File: src/rtl/scan_schedule_ctrl.sv
// -----------------------------------------------------------------------------
// scan_schedule_ctrl
//
// Tree-traversal controller for a SCAN polar decoder. Walks the depth-first
// SCAN schedule of an N-bit code for up to ITER iterations per codeword and
// presents one operation per cycle to the downstream address generator / PE
// array through a valid/ready handshake.
//
// Each presented step is an (operation code, node size) pair:
//   TYPE1  (4'b0000) left child, f    layer_r = 2^k
//   TYPE2  (4'b0001) right child, g   layer_r = 2^k
//   BOTTOM (4'b0010) leaf pair        layer_r = 2
//   TYPE3  (4'b0011) combine          layer_r = 2^(k-1)
//
// Ports:
//   clk         rising-edge clock
//   rst_n       asynchronous active-low reset
//   start       pulse, begins a codeword (honoured only when idle)
//   early_stop  level, sampled only when the root combine is accepted
//   step_ready  downstream accepts the presented step
//   step_valid  a step is presented
//   u_type_r    operation code of the presented step
//   layer_r     node size of the presented step (zero-extended to 11 bits)
//   leaf_idx    leaf-pair index, meaningful on BOTTOM steps
//   iter_idx    current iteration, 0..ITER-1
//   busy        codeword in progress
//   done        one-cycle pulse when the codeword has finished
// -----------------------------------------------------------------------------
module scan_schedule_ctrl #(
    parameter int N    = 1024,
    parameter int ITER = 4
) (
    input  logic                    clk,
    input  logic                    rst_n,
    input  logic                    start,
    input  logic                    early_stop,
    input  logic                    step_ready,
    output logic                    step_valid,
    output logic [3:0]              u_type_r,
    output logic [10:0]             layer_r,
    output logic [$clog2(N)-2:0]    leaf_idx,
    output logic [3:0]              iter_idx,
    output logic                    busy,
    output logic                    done
);

    // -------------------------------------------------------------------------
    // Constants
    // -------------------------------------------------------------------------
    localparam int         LOGN      = $clog2(N);
    localparam int         LEAF_W    = LOGN - 1;
    localparam int         PH_LEVELS = LOGN - 1;      // levels 2..LOGN carry a phase
    localparam logic [3:0] K_TOP     = 4'(LOGN);
    localparam logic [3:0] ITER_LAST = 4'(ITER - 1);

    localparam logic [3:0] UT_TYPE1  = 4'b0000;
    localparam logic [3:0] UT_TYPE2  = 4'b0001;
    localparam logic [3:0] UT_BOTTOM = 4'b0010;
    localparam logic [3:0] UT_TYPE3  = 4'b0011;

    // Phase of a node: which of its three operations is due next.
    localparam logic [1:0] PH_LEFT   = 2'd0;
    localparam logic [1:0] PH_RIGHT  = 2'd1;
    localparam logic [1:0] PH_COMB   = 2'd2;

    typedef enum logic [1:0] {
        ST_IDLE = 2'd0,
        ST_RUN  = 2'd1,
        ST_FIN  = 2'd2
    } state_t;

    // -------------------------------------------------------------------------
    // State
    // -------------------------------------------------------------------------
    state_t                     state_reg;
    logic [3:0]                 k_reg;          // current level, node size 2^k
    logic [LEAF_W-1:0]          leaf_reg;
    logic [3:0]                 iter_reg;
    logic                       busy_reg;
    logic                       done_reg;

    // Per-level phases, level gi stored at bits [2*(gi-2) +: 2].
    logic [2*PH_LEVELS-1:0]     ph_flat;

    logic [1:0]                 cur_ph;
    logic                       accept;
    logic                       start_ok;
    logic                       at_root;
    logic                       is_leaf_level;

    assign start_ok      = (state_reg == ST_IDLE) && start;
    assign accept        = step_valid && step_ready;
    assign at_root       = (k_reg == K_TOP);
    assign is_leaf_level = (k_reg == 4'd1);

    // -------------------------------------------------------------------------
    // Phase of the current level. Level 1 has no phase (it is always a leaf
    // pair), so the mux simply yields zero there.
    // -------------------------------------------------------------------------
    always_comb begin
        cur_ph = PH_LEFT;
        for (int i = 2; i <= LOGN; i++) begin
            if (k_reg == 4'(i)) begin
                cur_ph = ph_flat[2*(i-2) +: 2];
            end
        end
    end

    // -------------------------------------------------------------------------
    // Step decode. Everything here is a function of registered state only, so
    // the step presented downstream cannot change while step_ready is low.
    // -------------------------------------------------------------------------
    always_comb begin
        step_valid = 1'b0;
        u_type_r   = UT_TYPE1;
        layer_r    = 11'd0;
        if (state_reg == ST_RUN) begin
            step_valid = 1'b1;
            if (is_leaf_level) begin
                u_type_r = UT_BOTTOM;
                layer_r  = 11'd2;
            end else begin
                unique case (cur_ph)
                    PH_LEFT: begin
                        u_type_r = UT_TYPE1;
                        layer_r  = 11'(1) << k_reg;
                    end
                    PH_RIGHT: begin
                        u_type_r = UT_TYPE2;
                        layer_r  = 11'(1) << k_reg;
                    end
                    default: begin
                        // Phase 3 never occurs; it decodes as a combine.
                        u_type_r = UT_TYPE3;
                        layer_r  = 11'(1) << (k_reg - 4'd1);
                    end
                endcase
            end
        end
    end

    // -------------------------------------------------------------------------
    // Control FSM: traversal level, leaf / iteration counters, busy and done.
    // -------------------------------------------------------------------------
    always_ff @(posedge clk or negedge rst_n) begin
        if (!rst_n) begin
            state_reg <= ST_IDLE;
            k_reg     <= K_TOP;
            leaf_reg  <= '0;
            iter_reg  <= 4'd0;
            busy_reg  <= 1'b0;
            done_reg  <= 1'b0;
        end else begin
            unique case (state_reg)
                ST_IDLE: begin
                    done_reg <= 1'b0;
                    if (start_ok) begin
                        state_reg <= ST_RUN;
                        k_reg     <= K_TOP;
                        leaf_reg  <= '0;
                        iter_reg  <= 4'd0;
                        busy_reg  <= 1'b1;
                    end
                end

                ST_RUN: begin
                    if (accept) begin
                        unique case (u_type_r)
                            UT_BOTTOM: begin
                                // Counter width is log2(N/2), so it wraps
                                // from N/2-1 to 0 by itself.
                                leaf_reg <= leaf_reg + 1'b1;
                                k_reg    <= k_reg + 4'd1;
                            end
                            UT_TYPE1, UT_TYPE2: begin
                                k_reg <= k_reg - 4'd1;
                            end
                            default: begin
                                if (!at_root) begin
                                    k_reg <= k_reg + 4'd1;
                                end else if ((iter_reg == ITER_LAST) || early_stop) begin
                                    // Root combine of the final iteration.
                                    state_reg <= ST_FIN;
                                    busy_reg  <= 1'b0;
                                    done_reg  <= 1'b1;
                                end else begin
                                    // Iteration boundary: restart at the root.
                                    iter_reg <= iter_reg + 4'd1;
                                    leaf_reg <= '0;
                                end
                            end
                        endcase
                    end
                end

                ST_FIN: begin
                    state_reg <= ST_IDLE;
                    done_reg  <= 1'b0;
                end

                default: begin
                    state_reg <= ST_IDLE;
                    busy_reg  <= 1'b0;
                    done_reg  <= 1'b0;
                end
            endcase
        end
    end

    // -------------------------------------------------------------------------
    // Per-level phase registers.
    //
    // A level advances its own phase when its node issues f or g, and clears
    // when it combines. When a node descends (f or g), the child one level
    // below starts afresh, so that child's phase is cleared as well.
    // -------------------------------------------------------------------------
    generate
        for (genvar gi = 2; gi <= LOGN; gi++) begin : g_ph
            logic [1:0] ph_reg;

            always_ff @(posedge clk or negedge rst_n) begin
                if (!rst_n) begin
                    ph_reg <= PH_LEFT;
                end else if (start_ok) begin
                    ph_reg <= PH_LEFT;
                end else if (accept) begin
                    if (k_reg == 4'(gi)) begin
                        unique case (u_type_r)
                            UT_TYPE1: ph_reg <= PH_RIGHT;
                            UT_TYPE2: ph_reg <= PH_COMB;
                            UT_TYPE3: ph_reg <= PH_LEFT;
                            default:  ph_reg <= ph_reg;
                        endcase
                    end else if ((k_reg == 4'(gi + 1)) &&
                                 ((u_type_r == UT_TYPE1) || (u_type_r == UT_TYPE2))) begin
                        ph_reg <= PH_LEFT;
                    end
                end
            end

            assign ph_flat[2*(gi-2) +: 2] = ph_reg;
        end
    endgenerate

    // -------------------------------------------------------------------------
    // Outputs
    // -------------------------------------------------------------------------
    assign leaf_idx = leaf_reg;
    assign iter_idx = iter_reg;
    assign busy     = busy_reg;
    assign done     = done_reg;

endmodule

File: config.mk
export PLATFORM = asap7
export DESIGN_NAME = scan_schedule_ctrl
export DESIGN_NICKNAME = d
export VERILOG_FILES = /design/src/rtl/scan_schedule_ctrl.sv
export SDC_FILE = /design/constraint.sdc
export NUM_CORES = 1
export LEC_CHECK = 0
export ABC_AREA = 0
export BUFFER_PORTS_ARGS = -buffer_cell BUFx4_ASAP7_75t_R
export CORE_MARGIN = 1
export CORE_UTILIZATION = 60
export CORNER = TC
export CTS_BUF_LIST = BUFx8_ASAP7_75t_R
export CTS_CLUSTER_DIAMETER = 15
export DETAILED_ROUTE_END_ITERATION = 7
export MAX_ROUTING_LAYER = M5
export PLACE_DENSITY = 0.82
export SETUP_SLACK_MARGIN = 2.0
export SLEW_MARGIN = 30
export SYNTH_ARGS = -nofsm -noshare
export SYNTH_HDL_FRONTEND = slang
export SYNTH_SLANG_ARGS = --single-unit
export TNS_END_PERCENT = 1
File: constraint.sdc
# times in ps, capacitances in fF
create_clock -name clk -period 470 [get_ports clk]
set_clock_uncertainty 20 [all_clocks]
set_input_delay 23.5 -clock clk [delete_from_list [all_inputs] [get_ports clk]]
set_output_delay 23.5 -clock clk [all_outputs]
set_load 2 [all_outputs]
File: asap7_excerpts/config.mk
# Excerpt of asap7/config.mk
# A value set with ?= is a default, which the design's own settings replace.
export DONT_USE_CELLS          = *x1p*_ASAP7* *xp*_ASAP7*
export DONT_USE_CELLS          += SDF* ICG*
export IO_PLACER_H             ?= M4
export IO_PLACER_V             ?= M5
export PLACE_DENSITY ?= 0.60
export MIN_ROUTING_LAYER       ?= M2
export MIN_CLK_ROUTING_LAYER   ?= M4
export MAX_ROUTING_LAYER       ?= M7
File: asap7_excerpts/tech.lef
# Excerpt of asap7/lef/asap7_tech_1x_201209.lef
LAYER M2
  TYPE ROUTING ;
  DIRECTION HORIZONTAL ;
  WIDTH 0.018 ;
  PITCH 0.045 0.036 ;
END M2
LAYER M3
  TYPE ROUTING ;
  DIRECTION VERTICAL ;
  PITCH 0.036 ;
  WIDTH 0.018 ;
END M3
LAYER M4
  TYPE ROUTING ;
  DIRECTION HORIZONTAL ;
  PITCH 0.048 ;
  WIDTH 0.024 ;
END M4
LAYER M5
  TYPE ROUTING ;
  DIRECTION VERTICAL ;
  PITCH 0.048 ;
  WIDTH 0.024 ;
END M5
LAYER M6
  TYPE ROUTING ;
  DIRECTION HORIZONTAL ;
  PITCH 0.064 ;
  WIDTH 0.032 ;
END M6
LAYER M7
  TYPE ROUTING ;
  DIRECTION VERTICAL ;
  PITCH 0.064 ;
  WIDTH 0.032 ;
  TYPE ROUTING ;
  DIRECTION VERTICAL ;
END M7
# Excerpt of asap7/lef/asap7sc7p5t_28_R_1x_220121a.lef
SITE asap7sc7p5t
  CLASS CORE ;
  SIZE 0.054 BY 0.270 ;
END asap7sc7p5t
File: asap7_excerpts/setRC.tcl
# Excerpt of asap7/setRC.tcl
# Resistance in kohm and capacitance in fF, per um of wire. Final timing uses extracted values instead.
set_layer_rc -layer M2 -resistance 4.62311E-02 -capacitance 1.84542E-01
set_layer_rc -layer M3 -resistance 3.63251E-02 -capacitance 1.53955E-01
set_layer_rc -layer M4 -resistance 2.03083E-02 -capacitance 1.89434E-01
set_layer_rc -layer M5 -resistance 1.93005E-02 -capacitance 1.71593E-01
set_layer_rc -layer M6 -resistance 1.18619E-02 -capacitance 1.76146E-01
set_layer_rc -layer M7 -resistance 1.25311E-02 -capacitance 1.47030E-01
set_wire_rc -signal -resistance 3.23151E-02 -capacitance 1.73323E-01
set_wire_rc -clock -resistance 5.13971E-02 -capacitance 1.44549E-01
File: asap7_excerpts/cells.lib
/* Parts of the Liberty data used for synthesis and timing (excerpt, values as in the source).
   Cells: for some kinds of gate, the type with the most total area after synthesis. Some cells of
   the worst setup path after synthesis are included. Delay tables are given for some arcs of that
   path. Of an arc's conditions, only those that set its delay on the path are kept. The other
   tables are samples, cut to their first index points. All files have the units and conditions of
   the first. Everything else is left out. */
/* asap7/lib/NLDM/asap7sc7p5t_AO_RVT_TT_nldm_211120.lib.gz */
library (asap7sc7p5t_AO_RVT_TT_nldm_211120) {
  delay_model : table_lookup;
  capacitive_load_unit (1,ff);
  leakage_power_unit : "1pW";
  time_unit : "1ps";
  voltage_unit : "1V";
  input_threshold_pct_fall : 50;
  input_threshold_pct_rise : 50;
  nom_temperature : 25;
  nom_voltage : 0.7;
  output_threshold_pct_fall : 50;
  output_threshold_pct_rise : 50;
  slew_lower_threshold_pct_fall : 10;
  slew_lower_threshold_pct_rise : 10;
  slew_upper_threshold_pct_fall : 90;
  slew_upper_threshold_pct_rise : 90;
  operating_conditions (PVT_0P7V_25C) {
    process : 1;
    temperature : 25;
    voltage : 0.7;
  }
  lu_table_template (delay_template_7x7_x1) {
    variable_1 : input_net_transition;
    variable_2 : total_output_net_capacitance;
  }
  power_lut_template (power_template_7x7_x1) {
    variable_1 : input_transition_time;
    variable_2 : total_output_net_capacitance;
  }
  cell (AO21x1_ASAP7_75t_R) {
    area : 0.08748;
    leakage_power () {
      value : 121.333;
    }
    pin (Y) {
      direction : output;
      function : "(A1 * A2) + (B)";
      internal_power () {
        related_pin : "B";
        when : "(!A1 * !A2)";
        rise_power (power_template_7x7_x1) {
          index_1 ("5, 10");
          index_2 ("0.72, 1.44");
          values ( \
            "0.101072, 0.105126", \
            "0.096912, 0.100737" \
          );
        }
      }
    }
    pin (A1) {
      direction : input;
      capacitance : 0.556025;
    }
    pin (A2) {
      direction : input;
      capacitance : 0.57002;
    }
    pin (B) {
      direction : input;
      capacitance : 0.570737;
    }
  }
  cell (AO222x2_ASAP7_75t_R) {
    area : 0.17496;
    pin (Y) {
      direction : output;
      function : "(A1 * A2) + (B1 * B2) + (C1 * C2)";
      timing () {
        related_pin : "C1";
        timing_sense : positive_unate;
        timing_type : combinational;
        when : "(A1 * !A2 * B1 * !B2 * C2)";
        cell_fall (delay_template_7x7_x1) {
          index_1 ("5, 10, 20, 40, 80, 160, 320");
          index_2 ("1.44, 2.88, 5.76, 11.52, 23.04, 46.08, 92.16");
          values ( \
            "39.7937, 44.2046, 51.1483, 62.536, 82.5935, 120.617, 195.692", \
            "40.8911, 45.2972, 52.2384, 63.6268, 83.6851, 121.735, 196.794", \
            "43.3995, 47.8079, 54.7356, 66.1397, 86.1966, 124.229, 199.31", \
            "49.567, 53.6607, 60.6761, 72.2438, 92.067, 130.113, 205.174", \
            "60.2962, 64.7998, 71.7452, 83.316, 103.385, 141.397, 216.51", \
            "76.6202, 81.4245, 88.7218, 100.46, 120.825, 159.231, 234.214", \
            "99.3026, 104.604, 112.408, 124.583, 145.191, 183.534, 258.91" \
          );
        }
      }
    }
    pin (A1) {
      direction : input;
      capacitance : 0.547959;
    }
    pin (A2) {
      direction : input;
      capacitance : 0.514666;
    }
    pin (B1) {
      direction : input;
      capacitance : 0.544398;
    }
    pin (B2) {
      direction : input;
      capacitance : 0.499046;
    }
    pin (C1) {
      direction : input;
      capacitance : 0.589144;
    }
    pin (C2) {
      direction : input;
      capacitance : 0.545787;
    }
  }
}
/* asap7/lib/NLDM/asap7sc7p5t_OA_RVT_TT_nldm_211120.lib.gz */
library (asap7sc7p5t_OA_RVT_TT_nldm_211120) {
  lu_table_template (delay_template_7x7_x1) {
    variable_1 : input_net_transition;
    variable_2 : total_output_net_capacitance;
  }
  cell (OAI22x1_ASAP7_75t_R) {
    area : 0.1458;
    leakage_power () {
      value : 175.944;
    }
    pin (Y) {
      direction : output;
      function : "(!A1 * !A2) + (!B1 * !B2)";
      timing () {
        related_pin : "B1";
        timing_sense : negative_unate;
        timing_type : combinational;
        when : "(A1 * A2 * !B2)";
        cell_rise (delay_template_7x7_x1) {
          index_1 ("5, 10, 20, 40, 80, 160, 320");
          index_2 ("0.72, 1.44, 2.88, 5.76, 11.52, 23.04, 46.08");
          values ( \
            "12.1589, 14.997, 20.6218, 31.7974, 54.1219, 98.6756, 187.822", \
            "13.4976, 16.3431, 21.9972, 33.1611, 55.5217, 100.104, 189.222", \
            "16.0716, 18.9829, 24.6691, 35.9012, 58.2005, 102.816, 191.979", \
            "20.0724, 23.5159, 29.8229, 41.0828, 63.6485, 108.322, 197.21", \
            "25.8012, 30.104, 37.6969, 51.0261, 74.3839, 118.89, 208.129", \
            "33.9399, 39.559, 49.408, 65.8228, 93.3456, 140.7, 230.165", \
            "45.9407, 53.0924, 65.8847, 86.9499, 121.151, 178.092, 272.694" \
          );
        }
      }
    }
    pin (A1) {
      direction : input;
      capacitance : 1.07027;
    }
    pin (A2) {
      direction : input;
      capacitance : 1.2082;
    }
    pin (B1) {
      direction : input;
      capacitance : 0.978748;
    }
    pin (B2) {
      direction : input;
      capacitance : 1.12179;
    }
  }
}
/* asap7/lib/NLDM/asap7sc7p5t_SEQ_RVT_TT_nldm_220123.lib */
library (asap7sc7p5t_SEQ_RVT_TT_nldm_220123) {
  power_lut_template (passive_power_template_7x1) {
    variable_1 : input_transition_time;
  }
  cell (DFFASRHQNx1_ASAP7_75t_R) {
    area : 0.37908;
    leakage_power () {
      value : 288.555;
    }
    pin (QN) {
      direction : output;
      function : "IQN";
    }
    pin (CLK) {
      direction : input;
      capacitance : 0.462899;
      internal_power () {
        when : "(!D * !RESETN * !SETN * !QN)";
        rise_power (passive_power_template_7x1) {
          index_1 ("5, 10, 20");
          values ( \
            "0.267014, 0.264108, 0.259228" \
          );
        }
      }
    }
    pin (D) {
      direction : input;
      capacitance : 0.561679;
    }
    pin (RESETN) {
      direction : input;
      capacitance : 0.73979;
    }
    pin (SETN) {
      direction : input;
      capacitance : 1.07945;
    }
    ff (IQN,IQNN) {
      clear : "!SETN";
      clocked_on : "CLK";
      next_state : "!D";
      preset : "!RESETN";
    }
  }
}
/* asap7/lib/NLDM/asap7sc7p5t_SIMPLE_RVT_TT_nldm_211120.lib.gz */
library (asap7sc7p5t_SIMPLE_RVT_TT_nldm_211120) {
  lu_table_template (delay_template_7x7_x1) {
    variable_1 : input_net_transition;
    variable_2 : total_output_net_capacitance;
  }
  cell (AND2x2_ASAP7_75t_R) {
    area : 0.08748;
    leakage_power () {
      value : 149.786;
    }
    pin (Y) {
      direction : output;
      function : "(A * B)";
    }
    pin (A) {
      direction : input;
      capacitance : 0.483326;
    }
    pin (B) {
      direction : input;
      capacitance : 0.526322;
    }
  }
  cell (AND4x1_ASAP7_75t_R) {
    area : 0.10206;
    pin (Y) {
      direction : output;
      function : "(A * B * C * D)";
      timing () {
        related_pin : "C";
        timing_sense : positive_unate;
        timing_type : combinational;
        cell_rise (delay_template_7x7_x1) {
          index_1 ("5, 10, 20, 40, 80, 160, 320");
          index_2 ("0.72, 1.44, 2.88, 5.76, 11.52, 23.04, 46.08");
          values ( \
            "29.1227, 33.2844, 40.2622, 52.5366, 75.6765, 121.208, 212.035", \
            "30.149, 34.2981, 41.2794, 53.57, 76.6978, 122.235, 213.059", \
            "31.9729, 36.1195, 43.0939, 55.3747, 78.5189, 124.06, 214.892", \
            "35.315, 39.5005, 46.5106, 58.8373, 81.9957, 127.555, 218.387", \
            "40.4174, 44.717, 51.9098, 64.4859, 87.8195, 133.384, 224.23", \
            "48.2409, 52.7504, 60.1525, 72.8485, 96.2897, 142.225, 233.187", \
            "58.9637, 63.9087, 71.7475, 84.7409, 108.339, 154.215, 245.122" \
          );
        }
      }
    }
    pin (A) {
      direction : input;
      capacitance : 0.59462;
    }
    pin (B) {
      direction : input;
      capacitance : 0.552521;
    }
    pin (C) {
      direction : input;
      capacitance : 0.549304;
    }
    pin (D) {
      direction : input;
      capacitance : 0.567779;
    }
  }
  cell (NAND2x1_ASAP7_75t_R) {
    area : 0.08748;
    leakage_power () {
      value : 91.2355;
    }
    pin (Y) {
      direction : output;
      function : "(!A) + (!B)";
    }
    pin (A) {
      direction : input;
      capacitance : 0.990183;
    }
    pin (B) {
      direction : input;
      capacitance : 0.990331;
    }
  }
}
# == Word level (Yosys, flattened, before mapping) ==
# Index checks and enable logic that the tools add are counted.
# totals
inputBits,5
register_bits,39
out_inout_bits,31
wordCells,191
# op_classes
mux,87
n_shift,2
n_reduce_logical,45
eq_ne,37
n_addsub,4
bitwise,1
# ops
op,count
2-bit 2-to-1 mux,52
9-bit 2-to-1 mux,4
9-bit case mux with 2 select lines,2
11-bit 2-to-1 mux,3
4-bit 2-to-1 mux,8
3-bit AND reduction,9
3-bit nonzero test,9
5-bit by 4-bit != test with 1-bit output (second input constant),5
4-bit case mux with 2 select lines,3
1-bit by 4-bit left shift with 11-bit output (first input constant),2
4-bit by 2-bit == test with 1-bit output (second input constant),5
5-bit by 2-bit != test with 1-bit output (second input constant),4
6-bit AND reduction,3
4-bit by 3-bit == test with 1-bit output (second input constant),4
4-bit == test (second input constant),4
2-bit != test (second input constant),6
1-bit logical AND,11
1-bit 2-to-1 mux,11
9-bit by 1-bit adder with 9-bit output (second input constant),1
4-bit by 1-bit adder with 4-bit output (second input constant),2
4-bit by 1-bit == test with 1-bit output (second input constant),2
2-bit case mux with 2 select lines,2
4-bit AND reduction,2
3-bit by 2-bit != test with 1-bit output (second input constant),2
other kinds (15),20

# == Logic depth before layout (Yosys ltp) ==
# logic_depth
word_depth,21
ltp_mapped,10
mapped_depth_nobuf,9

# == Worst setup path before layout ==
# OpenSTA, ideal clock, no wires.
# synth_path
path_type,register -> register
from,reg k_reg[0]
to,reg g_ph[9].ph_reg[0]
n_path_buf,1
arrival_time_ps,317.0
period_less_slack_ps,365.1
setup_ps,28.1
required_ps,421.9
path_stages_with_launch,9
setup_slack_ps,104.9
cell_sequence,DFFASRHQNx1 -> AND2x2 -> AO32x1 -> AO222x2 -> NOR2x1 -> BUFx3 -> AND4x1 -> NAND2x2 -> OAI22x1
# synth_between
elab_chain_len,19
elab_cells_between_ends,36
cone_classes,eq/ne (14); mux (16); reduce/logical (6)
# synth_lines
element,line_no,source
from (decl),76,logic [3:0] k_reg;
from (signal assigned),173,k_reg <= k_reg + 4'd1;
from (signal assigned),176,k_reg <= k_reg - 4'd1;
from (signal assigned),180,k_reg <= k_reg + 4'd1;
4-bit by 2-bit == test with 1-bit output,103,if (k_reg == 4'(i)) begin
2-bit 2-to-1 mux (9 in series),103,
2-bit by 1-bit == test with 1-bit output / 2-bit logical NOT (equally long branches),123,unique case (cur_ph)
2-bit case mux with 2 select lines,123,
2-bit 2-to-1 mux,119,if (is_leaf_level) begin
2-bit 2-to-1 mux,117,if (state_reg == ST_RUN) begin
"4-bit by 2-bit == test with 1-bit output, or another cell as far along",228,unique case (u_type_r)
2-bit case mux with 3 select lines / 1-bit logical OR (equally long branches),"228, 235",
2-bit 2-to-1 mux / 1-bit logical AND (equally long branches),"227, 234",
2-bit 2-to-1 mux / 3-bit nonzero test (equally long branches),-,
2-bit 2-to-1 mux / 3-bit AND reduction (equally long branches),-,
to (signal assigned),232,default: ph_reg <= ph_reg;
to (decl),219,logic [1:0] ph_reg;
# Several ways; a longest one is shown, not always the timed one. The select of a mux whose other input is x is not followed.
# A chain may end at the register's enable or synchronous reset.

# == Worst setup path after layout ==
# layout_path
from,reg k_reg[1]
to,out layer_r[3]
# layout_between
elab_chain_len,15
elab_cells_between_ends,28
cone_classes,add/sub (1); eq/ne (11); shift (2); mux (12); reduce/logical (2)
# layout_lines
element,line_no,source
4-bit by 2-bit == test with 1-bit output,103,
2-bit 2-to-1 mux (9 in series),103,
2-bit by 1-bit == test with 1-bit output / 2-bit logical NOT (equally long branches),123,
2-bit OR reduction (no source line),-,
11-bit 2-to-1 mux,-,
11-bit 2-to-1 mux (*),119,
11-bit 2-to-1 mux (*),117,
to (decl),40,"output logic [10:0] layer_r,"
# Mark *: on every way between the ends. The rest lies on a longest branch, timed or not.

# == Use of the excerpt's cells after synthesis ==
# synth_cells_by_type
cell_type,count,area_um2
DFFASRHQNx1,39,14.784
AO21x1,32,2.799
OAI22x1,17,2.479
AND2x2,20,1.750
NAND2x1,20,1.750
AND4x1,8,0.816
AO222x2,1,0.175
types not in the excerpt (32),162,14.959
total,299,39.512

# == Slew, load and delay along the worst setup path after synthesis ==
# OpenSTA, ideal clock, no wires.
# synth_launch
path_type,register -> register
launch_clk_at_ps,0.0
# synth_path_arcs
cell_type,pins,edge_in_out,in_slew_ps,output_load_fF,cell_delay_ps,out_arrival_ps
DFFASRHQNx1,CLK to QN,rise to fall,0.0,3.70,69.3,69.3
AND2x2,A to Y,fall to fall,43.4,4.27,38.7,108.0
AO32x1,B2 to Y,fall to fall,19.8,0.59,32.5,140.5
AO222x2,C1 to Y,fall to fall,11.2,2.51,44.4,185.0
NOR2x1,A to Y,fall to rise,19.6,2.51,20.8,205.8
BUFx3,A to Y,rise to rise,27.5,5.93,29.2,235.0
AND4x1,C to Y,rise to rise,21.8,2.04,39.3,274.3
NAND2x2,B to Y,rise to fall,26.4,9.01,24.5,298.9
OAI22x1,B1 to Y,fall to rise,34.0,0.56,18.1,317.0
# synth_capture
arrival_time_ps,317.0
required_ps,421.9
setup_slack_ps,104.9

==> results by stage <==
Drt:
- The number of DRC markers after the initial detailed-route iteration is 59.
- Summed over all nets, wire length on M3 after detailed routing comes to 445 um.
- Dividing the detail-routed wire length by the instance count gives 1.99 um.
- For this block, the routed nets add up to 868 um of wire.
- The post-route M2 wirelength is 285 um.
- The remaining routing DRC violations is 0.
- The detail route stage leaves a number of antenna-violating nets equal to 0.
- The routed design uses 117 um of M4 wire.
- For this block, the via count after detailed routing is 3151.
- The routed via count divided by cell count is 7.21.
- Before antenna repair, the detailed router went through 4 iterations.

Synthesis:
- The fraction of registers with async set or reset after synthesis is 1.00.
- The synthesized cell area is 39.5 um^2.
- Of the total synthesized cell area, the portion taken by XOR and XNOR cells is 0.0122.
- Averaged over all synthesized cells, the footprint is 0.132 um^2.
- The cell count after synthesis is 299.
- After synthesis, the netlist uses 39 different library cells.
- The flop and latch count out of synthesis is 39.
- By area, the combinational part of the netlist is dominated by compound AO/OA/AOI/OAI gates.
- The post-synthesis compound-gate area fraction is 0.285.
- Among all flip-flop cells after synthesis, the most frequent one is DFFASRHQNx1_ASAP7_75t_R.
- Of the total synthesized cell area, the portion taken by full adders, half adders and majority gates is 0.
- The count of synthesis-stage warnings from yosys is 1.
- The simple-gate share of the synthesized area is 0.260.
- The sequential-to-total area share from yosys stat is 0.374.

Worst setup path:
- The slowest library cell on the worst path is DFFASRHQNx1_ASAP7_75t_R.
- For the worst setup path, the data arrival time is 414 ps.
- The startpoint-to-endpoint class of the critical path is reg2out.
- The source of the worst register-to-register timing path is k_reg[1].
- STA puts the critical path data required time at 427 ps.
- The cell type group with the largest total delay on the critical path is simple AND/OR/NAND/NOR gates.
- The buffer and inverter count on the worst path is 2.
- The cell that appears most often on the critical path is AND3x1_ASAP7_75t_R.
- In this run the worst setup path begins at k_reg[1].
- The largest fanout on the critical path is 8.
- STA classifies the critical path endpoint as a primary output.
- Traced cell by cell, the critical path runs through AND2x2 > AO32x1 > AO222x2 > NOR2x1 > BUFx3 > AND3x1 > AO21x1 > AND3x1 > BUFx4.
- The delay of the slowest cell on the worst path is 83 ps.
- STA classifies the critical path startpoint as a flop.

Power and ir drop:
- Cell internal power was estimated by the tool at 0.369 mW.
- The worst IR drop on VDD is 0.00420 V.
- Of the total power, the clock network draws 0.114.
- The power per cell area is 14100 nW/um^2.
- The portion of total power attributed to combinational logic is 0.644.
- The switching power as a share of total power is 0.451.
- Of the total power, registers draw 0.242.
- Summed over all nets, the switching power comes to 0.303 mW.
- In this run the static leakage power is 38.2 nW.

Timing:
- Setup violations remaining at the end of the flow were counted as 0.
- The total negative slack is 0 ps.
- The minimum clock period after layout is 457 ps.
- Setup repair after global routing left no endpoint under its margin.
- The worst-margin pin slew is 161 ps.
- The number of failing hold endpoints at the final stage is 0.
- The final cycle utilization of the critical path is 0.973.
- The worst pin sits at a relative slew slack of 0.497.
- The achievable clock frequency is 2190 MHz.
- The total count of max-transition violations in the final report was 0.

Cells and area:
- The number of diodes added for antenna fixing is 0.
- The number of flip-flops under the largest register name is 18.
- The synthesis-to-finish area growth is 20.4%.
- The filler cell count is 352.
- The share of final-layout standard cells stronger than drive strength 1 is 0.314.
- The final cell count without fillers is 437.
- The top cell types in the final layout, fill and taps aside, are 39 x DFFASRHQNx1_ASAP7_75t_R, 39 x TIEHIx1_ASAP7_75t_R, 33 x BUFx4_ASAP7_75t_R, 32 x AO21x1_ASAP7_75t_R, 25 x INVx1_ASAP7_75t_R.
- The final standard cell utilization of the core is 0.755.
- The net count of the finished layout is 384.

GRT:
- Global routing finished with a remaining overflow of 0.
- The first global-routing pass estimated 1.40 mm of wire.
- Entering global routing, the biggest net connects 38 pins.
- The number of global-route vias before repair came to 2829.
- For this run, the total global-route usage over all layers was measured as 0.139.

Die:
- The die span in x is 10.1 um.
- The floorplan die area is 102 um^2.
- 36 I/O pins were placed.
- For this configuration, the core starts out at a cell density of 0.627.
- The core region is 63.0 um^2.
- Row generation in the floorplan step produced 29 rows.
- Measured along the y axis, the die boundary spans 10.1 um.

CTS:
- The maximum buffer depth of the clock tree is 2.
- Counting every sink on the clock net gives 39.
- The CTS tree is done.
- Clock latency on the worst-skew pair, taken at its later pin, is 48 ps.
- The total number of H-tree levels is 2.
- The clock input transition at the sequential cells of the worst setup and hold paths is 15 ps.
- Clock tree synthesis selected as its root buffer the cell BUFx8_ASAP7_75t_R.
- Counting the buffers created by CTS gives 5.

Placed design:
- The congestion estimate from routability-driven global placement came to 0.587.
- The instance count after placement with tap cells included is 420.
- The count of input and output buffers is 33.
- Detailed placement finished with a half-perimeter wire length of 643 um.

Flow run:
- Across the run, the number of max-cap violations was 0.

Hold path:
- The class of the most critical hold timing path is in2reg.
- The worst hold path begins at step_ready.

Status:
- The flow ran to the end, and the final reports show no timing, DRC or antenna violations.
## metrics by stage
| stage | instance area, um^2 | total power [mW] | setup slack [ps] | hold WS [ps] |
|---|---|---|---|---|
| after global routing | 47.6 | 0.692 | 2.18 | 2.39 |
| after global placement | 45.6 | 0.576 | 46.4 | 25.0 |
| after floorplan | 41.2 | 0.496 | 105 | -23.2 |
| after CTS | 47.2 | 0.657 | 6.36 | 1.77 |
| after detailed placement | 45.6 | 0.579 | 49.3 | 25.7 |
| final | 47.6 | 0.671 | 12.8 | 2.48 |
## area by class of cell
cell class	instances	area, um^2	share of cell area
Sequential cell	39	14.8	0.311
Clock buffer	6	1.05	0.0221
Inverter	27	1.24	0.0261
Clock inverter	1	0.0583	0.00123
Timing Repair Buffer	51	4.93	0.104
Tap cell	58	1.69	0.0356
Multi-Input combinational cell	214	22.0	0.463
Tie cell	41	1.79	0.0377
## final timing paths
| check | to | slack [ps] | depth (start not counted) |
|---|---|---|---|
| min in group asynchronous | k_reg[1] | 17 | 5 |
| max | layer_r[3] | 13 | 9 |
| min | g_ph[10].ph_reg[0] | 2 | 3 |
| max reg2reg | g_ph[9].ph_reg[1] | 39 | 8 |
| min reg2reg | g_ph[4].ph_reg[0] | 37 | 1 |
| max in group asynchronous | g_ph[10].ph_reg[0] | 339 | 5 |
## synthesized netlist by cell type (2+ instances only)
master                   count  area share
BUFx3_ASAP7_75t_R            5       0.011
AO21x1_ASAP7_75t_R          32       0.071
OR3x1_ASAP7_75t_R           14       0.031
AO32x1_ASAP7_75t_R           6       0.018
AND3x1_ASAP7_75t_R          20       0.044
OA21x2_ASAP7_75t_R          15       0.039
INVx1_ASAP7_75t_R           25       0.028
AND4x1_ASAP7_75t_R           8       0.021
AOI21x1_ASAP7_75t_R          2      0.0059
AO221x1_ASAP7_75t_R          3       0.011
AND2x2_ASAP7_75t_R          20       0.044
OA211x2_ASAP7_75t_R          5       0.015
OR2x2_ASAP7_75t_R            8       0.018
DFFASRHQNx1_ASAP7_75t_R     39        0.37
NAND2x1_ASAP7_75t_R         20       0.044
NOR2x1_ASAP7_75t_R          18       0.040
XNOR2x2_ASAP7_75t_R          3       0.012
BUFx2_ASAP7_75t_R           11       0.020
OAI22x1_ASAP7_75t_R         17       0.063
OAI21x1_ASAP7_75t_R          9       0.027
## cell families after synthesis
family	after synthesis
AND/OR/NAND/NOR	113
AO/OA/AOI/OAI	98
buffers and inverters	44
flip-flops	39
XOR/XNOR	3
other	2
## layer usage
metal | share of wire | track usage | vias up
M7 | 0 | - | -
M6 | 0 | - | 0
M5 | 0.022 | 0.0216 | 0
M4 | 0.13 | 0.0284 | 31
M3 | 0.51 | 0.222 | 280
M2 | 0.33 | 0.247 | 1661
M1 | - | - | 1179
## worst min-delay path: stages
cell                delay (ps)
BUFx4_ASAP7_75t_R           24
AND4x1_ASAP7_75t_R          16
AO21x1_ASAP7_75t_R          19
## power by group through the flow
stage / Sequential (mW) / Clock [mW] / Combinational (mW)
finish: 0.163 / 0.0763 / 0.433
global route: 0.165 / 0.0788 / 0.448
CTS: 0.166 / 0.0761 / 0.415
detailed placement: 0.169 / 0 / 0.410
global placement: 0.169 / 0 / 0.408
floorplan: 0.159 / 0 / 0.337
## timing repair
item | 4_1_cts | 5_1_grt
resized for setup | 0 | 0
setup buffers | 1 | 4
gates cloned | 0 | 0
hold endpoints to repair | 39 | 0
endpoints found under the setup margin | 2 | 5
hold buffers | 5 | 0
No activity file was read; power rests on OpenSTA's default activity.
